$ cat config.mk
export PLATFORM = asap7
export DESIGN_NAME = ahb_write_buffer
export DESIGN_NICKNAME = d
export VERILOG_FILES = /design/src/rtl/ahb_write_buffer_pkg.sv /design/src/rtl/ahb_write_buffer_fifo.sv /design/src/rtl/ahb_write_buffer.sv
export SDC_FILE = /design/constraint.sdc
export NUM_CORES = 1
export LEC_CHECK = 0
export BUFFER_PORTS_ARGS = -buffer_cell BUFx3_ASAP7_75t_R
export CORE_MARGIN = 1
export CORE_UTILIZATION = 61
export CORNER = TC
export CTS_CLUSTER_DIAMETER = 30
export DETAILED_ROUTE_END_ITERATION = 8
export GPL_ROUTABILITY_DRIVEN = 0
export GPL_TIMING_DRIVEN = 0
export PLACE_DENSITY = 0.94
export SYNTH_ARGS = -nofsm -noshare
export SYNTH_HDL_FRONTEND = slang
export SYNTH_SLANG_ARGS = --single-unit
$ cat constraint.sdc
# times in ps, capacitances in fF
create_clock -name clk -period 450 [get_ports clk]
set_input_delay 90 -clock clk [delete_from_list [all_inputs] [get_ports clk]]
set_output_delay 90 -clock clk [all_outputs]
set_load 3 [all_outputs]
$ cat src/rtl/ahb_write_buffer_pkg.sv
// Shared AHB-Lite encodings and the downstream FSM state type for the posted-write buffer.
package ahb_write_buffer_pkg;

  localparam logic [1:0] HTRANS_IDLE   = 2'b00;
  localparam logic [1:0] HTRANS_NSEQ   = 2'b10;
  localparam logic [1:0] HTRANS_SEQ    = 2'b11;
  localparam logic [2:0] HBURST_SINGLE = 3'b000;
  localparam logic [3:0] HPROT_DEFAULT = 4'b0011;

  typedef enum logic [1:0] {
    D_IDLE    = 2'd0,
    D_WR_DATA = 2'd1,
    D_RD_DATA = 2'd2
  } dst_state_t;

endpackage

$ cat src/rtl/ahb_write_buffer_fifo.sv
// Register-based synchronous FIFO; head is the oldest entry, valid whenever empty is low.
module sync_fifo_reg #(
  parameter int WIDTH = 8,
  parameter int DEPTH = 4
) (
  input  logic                     clk,
  input  logic                     rst,
  input  logic                     push,
  input  logic [WIDTH-1:0]         push_data,
  input  logic                     pop,
  output logic [WIDTH-1:0]         head,
  output logic                     full,
  output logic                     empty,
  output logic [$clog2(DEPTH):0]   level
);

  localparam int AW = $clog2(DEPTH);
  localparam logic [AW:0] FULL_LEVEL = (AW + 1)'(DEPTH);

  logic [WIDTH-1:0] mem [DEPTH];
  logic [AW-1:0]    wr_ptr;
  logic [AW-1:0]    rd_ptr;
  logic [AW:0]      count;
  logic             do_push;
  logic             do_pop;

  // Requests against a full or empty FIFO are dropped rather than corrupting state.
  assign do_push = push && !full;
  assign do_pop  = pop && !empty;
  assign full    = (count == FULL_LEVEL);
  assign empty   = (count == '0);
  assign level   = count;
  assign head    = mem[rd_ptr];

  always_ff @(posedge clk) begin
    if (do_push) begin
      mem[wr_ptr] <= push_data;
    end
  end

  always_ff @(posedge clk) begin
    if (rst) begin
      wr_ptr <= '0;
      rd_ptr <= '0;
      count  <= '0;
    end else begin
      if (do_push) wr_ptr <= wr_ptr + 1'b1;
      if (do_pop)  rd_ptr <= rd_ptr + 1'b1;
      case ({do_push, do_pop})
        2'b10:   count <= count + 1'b1;
        2'b01:   count <= count - 1'b1;
        default: count <= count;
      endcase
    end
  end

endmodule

$ cat src/rtl/ahb_write_buffer.sv
// Posted-write buffer between an AHB-Lite master and slave: writes complete upstream with
// zero wait states while space exists; reads wait for the buffer to drain, then pass through.
module ahb_write_buffer
  import ahb_write_buffer_pkg::*;
#(
  parameter int W_ADDR = 32,
  parameter int W_DATA = 32,
  parameter int DEPTH  = 4
) (
  input  logic              clk,
  input  logic              rst,
  output logic              src_hready_resp,
  input  logic              src_hready,
  output logic              src_hresp,
  input  logic [W_ADDR-1:0] src_haddr,
  input  logic              src_hwrite,
  input  logic [1:0]        src_htrans,
  input  logic [2:0]        src_hsize,
  input  logic [W_DATA-1:0] src_hwdata,
  output logic [W_DATA-1:0] src_hrdata,
  input  logic              dst_hready_resp,
  output logic              dst_hready,
  input  logic              dst_hresp,
  output logic [W_ADDR-1:0] dst_haddr,
  output logic              dst_hwrite,
  output logic [1:0]        dst_htrans,
  output logic [2:0]        dst_hsize,
  output logic [2:0]        dst_hburst,
  output logic [3:0]        dst_hprot,
  output logic              dst_hmastlock,
  output logic [W_DATA-1:0] dst_hwdata,
  input  logic [W_DATA-1:0] dst_hrdata,
  output logic              wr_err,
  input  logic              wr_err_clr,
  output logic              empty
);

  localparam int ENTRY_W = W_ADDR + 3 + W_DATA;
  localparam int LVL_W   = $clog2(DEPTH) + 1;

  logic              dph_valid;
  logic              dph_write;
  logic [W_ADDR-1:0] dph_addr;
  logic [2:0]        dph_size;
  dst_state_t        d_state;

  logic               fifo_push;
  logic               fifo_pop;
  logic               fifo_full;
  logic               fifo_empty;
  logic [LVL_W-1:0]   fifo_level;
  logic [ENTRY_W-1:0] push_entry;
  logic [ENTRY_W-1:0] head_entry;
  logic [W_ADDR-1:0]  head_addr;
  logic [2:0]         head_size;
  logic [W_DATA-1:0]  head_data;

  logic addr_phase;
  logic rd_pending;
  logic issue_wr;
  logic issue_rd;

  assign addr_phase = src_hready && ((src_htrans == HTRANS_NSEQ) || (src_htrans == HTRANS_SEQ));
  assign rd_pending = dph_valid && !dph_write;
  assign push_entry = {dph_addr, dph_size, src_hwdata};
  assign {head_addr, head_size, head_data} = head_entry;

  // A write data phase completes exactly when it is pushed; a pop in the same cycle does not help.
  assign fifo_push = dph_valid && dph_write && !fifo_full;
  assign fifo_pop  = (d_state == D_WR_DATA) && dst_hready_resp;

  // Buffered writes always go first so a pending read observes every earlier write.
  assign issue_wr = (d_state == D_IDLE) && !fifo_empty;
  assign issue_rd = (d_state == D_IDLE) && fifo_empty && rd_pending;

  sync_fifo_reg #(
    .WIDTH (ENTRY_W),
    .DEPTH (DEPTH)
  ) u_fifo (
    .clk       (clk),
    .rst       (rst),
    .push      (fifo_push),
    .push_data (push_entry),
    .pop       (fifo_pop),
    .head      (head_entry),
    .full      (fifo_full),
    .empty     (fifo_empty),
    .level     (fifo_level)
  );

  always_ff @(posedge clk) begin
    if (rst) begin
      dph_valid <= 1'b0;
      dph_write <= 1'b0;
      dph_addr  <= '0;
      dph_size  <= '0;
    end else if (src_hready) begin
      dph_valid <= addr_phase;
      if (addr_phase) begin
        dph_write <= src_hwrite;
        dph_addr  <= src_haddr;
        dph_size  <= src_hsize;
      end
    end
  end

  always_comb begin
    src_hready_resp = 1'b1;
    src_hresp       = 1'b0;
    src_hrdata      = '0;
    if (d_state == D_RD_DATA) begin
      src_hrdata = dst_hrdata;
    end
    if (dph_valid) begin
      if (dph_write) begin
        src_hready_resp = !fifo_full;
      end else if (d_state == D_RD_DATA) begin
        src_hready_resp = dst_hready_resp;
        src_hresp       = dst_hresp;
      end else begin
        src_hready_resp = 1'b0;
      end
    end
  end

  always_comb begin
    dst_htrans = HTRANS_IDLE;
    dst_haddr  = '0;
    dst_hwrite = 1'b0;
    dst_hsize  = 3'b000;
    dst_hwdata = '0;
    if (issue_wr) begin
      dst_htrans = HTRANS_NSEQ;
      dst_haddr  = head_addr;
      dst_hwrite = 1'b1;
      dst_hsize  = head_size;
    end else if (issue_rd) begin
      dst_htrans = HTRANS_NSEQ;
      dst_haddr  = dph_addr;
      dst_hsize  = dph_size;
    end
    if (d_state == D_WR_DATA) begin
      dst_hwdata = head_data;
    end
  end

  // Every transfer returns through D_IDLE, which guarantees an IDLE cycle between transfers.
  always_ff @(posedge clk) begin
    if (rst) begin
      d_state <= D_IDLE;
      wr_err  <= 1'b0;
    end else begin
      case (d_state)
        D_IDLE: begin
          if (dst_hready_resp) begin
            if (issue_wr)      d_state <= D_WR_DATA;
            else if (issue_rd) d_state <= D_RD_DATA;
          end
        end
        D_WR_DATA: if (dst_hready_resp) d_state <= D_IDLE;
        D_RD_DATA: if (dst_hready_resp) d_state <= D_IDLE;
        default:   d_state <= D_IDLE;
      endcase
      if (fifo_pop && dst_hresp) wr_err <= 1'b1;
      else if (wr_err_clr)       wr_err <= 1'b0;
    end
  end

  assign empty         = (fifo_level == '0) && (d_state == D_IDLE);
  assign dst_hready    = dst_hready_resp;
  assign dst_hburst    = HBURST_SINGLE;
  assign dst_hprot     = HPROT_DEFAULT;
  assign dst_hmastlock = 1'b0;

endmodule

==> results_dict.tcl, run 1 <==
set metrics [dict create \
    outcome "complete, no violations" \
    cts_buffers 38 \
    tightest_slew_ps 107 \
    peakVddDrop_uv 3190 \
    synth_simple_gate_area_frac 0.207 \
    ioPinCount 223 \
    m2_length_mm 1.62 \
    nNetsFinal 2101 \
    grt_pass1_vias 15500 \
    dr.pass1.iters 4 \
    clock_latency_ps 98 \
    hpwlAfterDp_mm 3.48 \
    die_area_sq_um 439 \
    cts.clk_slew.worst_paths_ps 17 \
    synth_seq_cells 317 \
    yosys.area_share.adder 0 \
    cp.arrival_ps 360 \
    cts-root-buf "BUFx4" \
    power.leakage_nw 297 \
    rsz0062_at_grt "true" \
    route.final.wire_length_mm 5.06 \
    yosys.area.top_type "DFFHQNx1" \
    critPathKind "register to primary output" \
    core_sq_um 352 \
    hold_ws_ps 6.97 \
    rows 69 \
    die_x_um 21.0 \
    die_h_um 21.0 \
    setup_ws_ps 0.0625 \
    hold_viol 0 \
    dr_wl_m4_um 679 \
    final.fill_count 1512 \
    mappedNetlistArea_sq_um 219 \
    yosysSeqAreaShare 0.422 \
    start_util 0.622 \
    cts_tree "built" \
    critPathMaxFanout 4 \
    cap_violations 0 \
    cts_buffer_depth 3 \
    clock_skew_ps 8.12 \
    synth_xor_area_frac 0.00293 \
    drive_above_1_share 0.499 \
    ys.flop_type "DFFHQNx1" \
    synth_compound_area_frac 0.265 \
    setup_viol 0 \
    synthTopCellsByArea "DFFHQNx1 (42%), NAND2x1 (12%), OA21x2 (9.8%), OA211x2 (9.1%), AO21x2 (4.9%)" \
    stdcell_count 2156 \
    yosysWarningCount 1 \
    synthCells 1721 \
    area_growth_pct 17.1 \
    setup-tns-final_ps 0 \
    top_layer_used "M6" \
    netlist.area_leader.share 0.422 \
    relSlewSlack 0.666 \
    place_inst 2078 \
    synth_comb_area_leader "compound AO/OA/AOI/OAI gates" \
    synth-async-reset-ratio 0 \
    grt_max_degree 13 \
    num_antenna_cells 0 \
    final_common_cell "DFFHQNx1" \
    hp-class "input port to register" \
    startpoint_type "register" \
    crit_path_end_kind "primary output" \
    final_cell_mix "DFFHQNx1 (317), NAND2x1 (313), BUFx3 (226)" \
    cp.required_ps 360 \
    numPortBuffers 212 \
    wl_per_cell_um 2.35 \
    finalCoreUtilization 0.729 \
    fin_crit_ps 450 \
    dp_slack_ps 76.9 \
    slew_viol_final 0 \
    vias 16500 \
    htree_levels 2 \
    fmax_ghz 2.22 \
    power.density_mw_per_mm2 8000 \
    ant_nets 0 \
    drc_errors 0 \
    grt_overflow_total 0 \
    vias_per_cell 7.63 \
    numClockSinks 317 \
    finalCritPeriodShare 1.00 \
    cts_hold_buf 0 \
    syn_area_per_cell_sq_um 0.127 \
    wl_m3_mm 2.55 \
    track_usage 0.136 \
    grt_first_pass_wirelength_mm 7.77 \
    ys_types 28 \
    first_iter_violations 339 \
]
[flip-flops by register name, summed over array words and instances (netlist names), named ones only]
signal	cells
u_fifo.level	3
dph_write	1
dph_valid	1
u_fifo.mem	268
dph_size	3
d_state	2
u_fifo.rd_ptr	2
wr_err	1
u_fifo.wr_ptr	2
dph_addr	32
[timing repair]
item                                    4_1_cts  5_1_grt
gates resized for setup                      44       41
pin swaps                                     0        1
endpoints found under the setup margin       66       67
cloned                                        4        0
setup buffers                                 8        1
[worst max-delay path: stages (launching register included)]
cell and delay, ps:
DFFHQNx1 54, BUFx6f 23, AND3x4 28, AND3x4 28
AND3x4 32, BUFx6f 24, BUFx6f 20, AO21x1 25
BUFx3 25
[per-stage QoR]
| step | power [mW] | instance area [sq um] |
|---|---|---|
| floorplan | 1.33 | 219 |
| global placement | 1.39 | 242 |
| detailed placement | 1.39 | 242 |
| CTS | 2.04 | 254 |
| global route | 2.09 | 257 |
| finish | 2.05 | 257 |
[report_power, final]
part	leakage (nW)	internal (mW)	switching, mW
Clock	12.2	0.380	0.291
Sequential	70.2	0.967	0.0680
Combinational	215	0.225	0.120
[final timing paths]
kind	slack [ps]	start	to	cells past startpoint
worst max register to register	142	u_fifo.level[0]$_SDFFE_PP0P_	u_fifo.mem[1][52]$_DFFE_PP_	9
worst min register to register	65	u_fifo.rd_ptr[0]$_SDFFE_PP0P_	register	2
worst min-delay path	7	rst	dph_valid$_SDFFE_PP0P_	2
worst max-delay path	0.06	u_fifo.level[2]$_SDFFE_PP0P_	dst_hsize[1]	8
[cells in the mapped netlist (3+ instances only)]
| library cell | n |
|---|---|
| BUFx4f | 6 |
| XNOR2x2 | 3 |
| NAND2x1 | 313 |
| OR3x1 | 10 |
| OA211x2 | 170 |
| INVx1 | 183 |
| AND3x1 | 42 |
| BUFx12f | 10 |
| AND3x2 | 4 |
| BUFx3 | 25 |
| AO21x1 | 64 |
| BUFx6f | 18 |
| AO21x2 | 105 |
| AND4x1 | 4 |
| AND2x2 | 73 |
| OA21x2 | 210 |
| NOR2x1 | 66 |
| BUFx2 | 87 |
| DFFHQNx1 | 317 |
| OAI21x1 | 3 |
[logic make-up after synthesis]
group / after synthesis
flip-flops: 317
AND/OR/NAND/NOR: 516
buffers and inverters: 329
XOR/XNOR: 4
AO/OA/AOI/OAI: 553
other: 2
[cell type report]
class	count	area, sq um	area share
Multi-Input combinational cell	1073	104	0.407
Sequential cell	317	92.4	0.360
Timing Repair Buffer	225	21.2	0.0826
Buffer	146	16.7	0.0652
Clock buffer	65	9.35	0.0364
Inverter	183	8.02	0.0313
Tap cell	138	4.02	0.0157
Tie cell	9	0.394	0.00153
[layer usage]
metal | track usage | up-vias
M5 | 0.0344 | 2
M4 | 0.0378 | 234
M2 | 0.295 | 8729
M3 | 0.293 | 1308
M6 | 0 | 0
M7 | 0 | -
M1 | - | 6182
Note: power is estimated with default switching activity, not from simulation.
==> inputs of run 2 (changes only) <==
--- a/config.mk
+++ b/config.mk
@@ -7,13 +7,14 @@
 export LEC_CHECK = 0
 export BUFFER_PORTS_ARGS = -buffer_cell BUFx3_ASAP7_75t_R
 export CORE_MARGIN = 1
-export CORE_UTILIZATION = 61
+export CORE_UTILIZATION = 59
 export CORNER = TC
 export CTS_CLUSTER_DIAMETER = 30
 export DETAILED_ROUTE_END_ITERATION = 8
 export GPL_ROUTABILITY_DRIVEN = 0
 export GPL_TIMING_DRIVEN = 0
-export PLACE_DENSITY = 0.94
+export PLACE_DENSITY = 0.92
+export SLEW_MARGIN = 20
 export SYNTH_ARGS = -nofsm -noshare
 export SYNTH_HDL_FRONTEND = slang
 export SYNTH_SLANG_ARGS = --single-unit
==> constraint.sdc (replaced) <==
# times in ps, capacitances in fF
create_clock -name clk -period 515 [get_ports clk]
set_input_delay 0 -clock clk [delete_from_list [all_inputs] [get_ports clk]]
set_output_delay 0 -clock clk [all_outputs]
set_load 3 [all_outputs]
==> run 2 against run 1 <==
Clock skew is 6.7 ps higher. Power is 7.9% lower. Register-to-register slack better by 56 ps. Setup slack gained 120 ps. Critical endpoint is now dst_hwdata[28]. Sequential power decreased by 13%.
==> results_dict.tcl, run 2 (synthesis gave the netlist of run 1 again) <==
set metrics [dict create \
    power.leakage_nw 312 \
    reg_top3 "u_fifo.mem (268), dph_addr (32)" \
    cp.required_ps 515 \
    grt_overflow_total 0 \
    cts_buffers 38 \
    outcome "complete, no violations" \
    postLayoutCellArea_sq_um 281 \
    vias 18900 \
    die_x_um 21.3 \
    area_growth_pct 28.4 \
    ioPinCount 223 \
    final_cell_mix "BUFx2 (493), DFFHQNx1 (317), NAND2x1 (313)" \
    startpoint_type "register" \
    rsz0062_at_grt "false" \
    power.density_mw_per_mm2 6720 \
    start_util 0.595 \
    ant_nets 0 \
    clock_skew_ps 14.8 \
    grt_first_pass_wirelength_mm 9.26 \
    dr.pass1.iters 4 \
    wl_per_cell_um 2.36 \
    core_sq_um 369 \
    nNetsFinal 2484 \
    grt_max_degree 13 \
    drc_errors 0 \
    rows 71 \
    cts.clk_slew.worst_paths_ps 17 \
    grt_pass1_vias 18200 \
    fin_crit_ps 400 \
    tightest_slew_ps 108 \
    track_usage 0.157 \
    route.final.wire_length_mm 6.03 \
    vias_per_cell 7.43 \
    fmax_ghz 2.50 \
    critPathMaxFanout 10 \
    cp.arrival_ps 400 \
    largest_reg_flops 268 \
    critPathKind "register to primary output" \
    drive_above_1_share 0.579 \
    slew_viol_final 0 \
    first_iter_violations 360 \
    final_common_cell "BUFx2" \
    num_antenna_cells 0 \
    cts_tree "built" \
    hold_viol 0 \
    crit_path_end_kind "primary output" \
    cts-root-buf "BUFx4" \
    setup_viol 0 \
    cts_buffer_depth 3 \
    clock_latency_ps 108 \
    numClockSinks 317 \
    setup-tns-final_ps 0 \
    hpwlAfterDp_mm 3.46 \
    hold_ws_ps 5.36 \
    cap_violations 0 \
    final.fill_count 1360 \
    hp-class "input port to register" \
    dpl-instance-area_sq_um 242 \
    peakVddDrop_uv 2490 \
    post_cts_resized 0 \
    die_h_um 21.3 \
    largest_register "u_fifo.mem" \
    finalCritPeriodShare 0.776 \
    htree_levels 2 \
    numPortBuffers 212 \
    die_area_sq_um 452 \
    relSlewSlack 0.661 \
]
## run 2: cell types whose count changed in the layout (fill, tap and decap cells not counted), moves of 3 or more
cell	before	now
AND3x4	3	0
BUFx12f	21	10
BUFx2	85	493
BUFx3	226	237
BUFx4f	15	18
BUFx6f	44	18
BUFx8	36	33
## run 2: layout make-up
| cell class | instances | area, sq um | area share |
|---|---|---|---|
| buffer | 146 | 14.5 | 0.0515 |
| timing repair buffer | 608 | 47.4 | 0.169 |
| tie | 9 | 0.394 | 0.00140 |
| sequential | 317 | 92.4 | 0.329 |
| tap | 142 | 4.14 | 0.0147 |
| clock buffer | 64 | 9.23 | 0.0328 |
| clock inverter | 6 | 1.04 | 0.00368 |
| multi-input combinational | 1073 | 104 | 0.370 |
| inverter | 183 | 8.00 | 0.0285 |
## run 2: metrics by stage
| stage | power (mW) | setup slack [ps] | util | std cells |
|---|---|---|---|---|
| 6_report | 1.89 | 115 | 0.763 | 2548 |
| 4_1_cts | 1.86 | 123 | 0.763 | 2548 |
| 3_3_place_gp | 1.21 | 221 | 0.657 | 2082 |
| 5_1_grt | 1.92 | 103 | 0.763 | 2548 |
| 2_1_floorplan | 1.16 | 255 | - | 1728 |
| 3_5_place_dp | 1.22 | 218 | 0.657 | 2082 |
## run 2: where the power goes
part	internal [mW]	total (mW)	switching [mW]	leakage [nW]
logic	0.237	0.365	0.127	229
clock network	0.334	0.620	0.286	12.8
registers	0.844	0.905	0.0614	70.2
## run 2: worst paths after layout
path	from	to	slack, ps	cells past startpoint
min	src_htrans[1]	dph_addr[5]$_SDFFE_PP0P_	5	5
max	register	dst_hwdata[28]	115	8
min reg2reg	u_fifo.rd_ptr[0]$_SDFFE_PP0P_	register	66	2
max reg2reg	dph_write$_SDFFE_PP0P_	u_fifo.mem[1][6]$_DFFE_PP_	198	9
## run 2: worst max-delay path: stages, from the launching register on
cell,delay [ps]
DFFHQNx1,51
BUFx2,32
BUFx3,35
BUFx3,34
BUFx3,40
NAND2x1,15
OA211x2,39
OA21x2,25
BUFx3,21
## run 2: timing repair
action,CTS,global route
endpoints found under the setup margin,0,0
hold buffers,396,0
setup buffers,0,0
endpoints found under the hold margin,174,0
## run 2: routing by layer
layer,vias up,global-route usage,wire length (um)
M3,1754,0.352,3130
M1,6953,-,-
M6,3,0,3
M4,330,0.0396,822
M5,9,0.0494,306
M2,9894,0.319,1770
M7,-,0,2
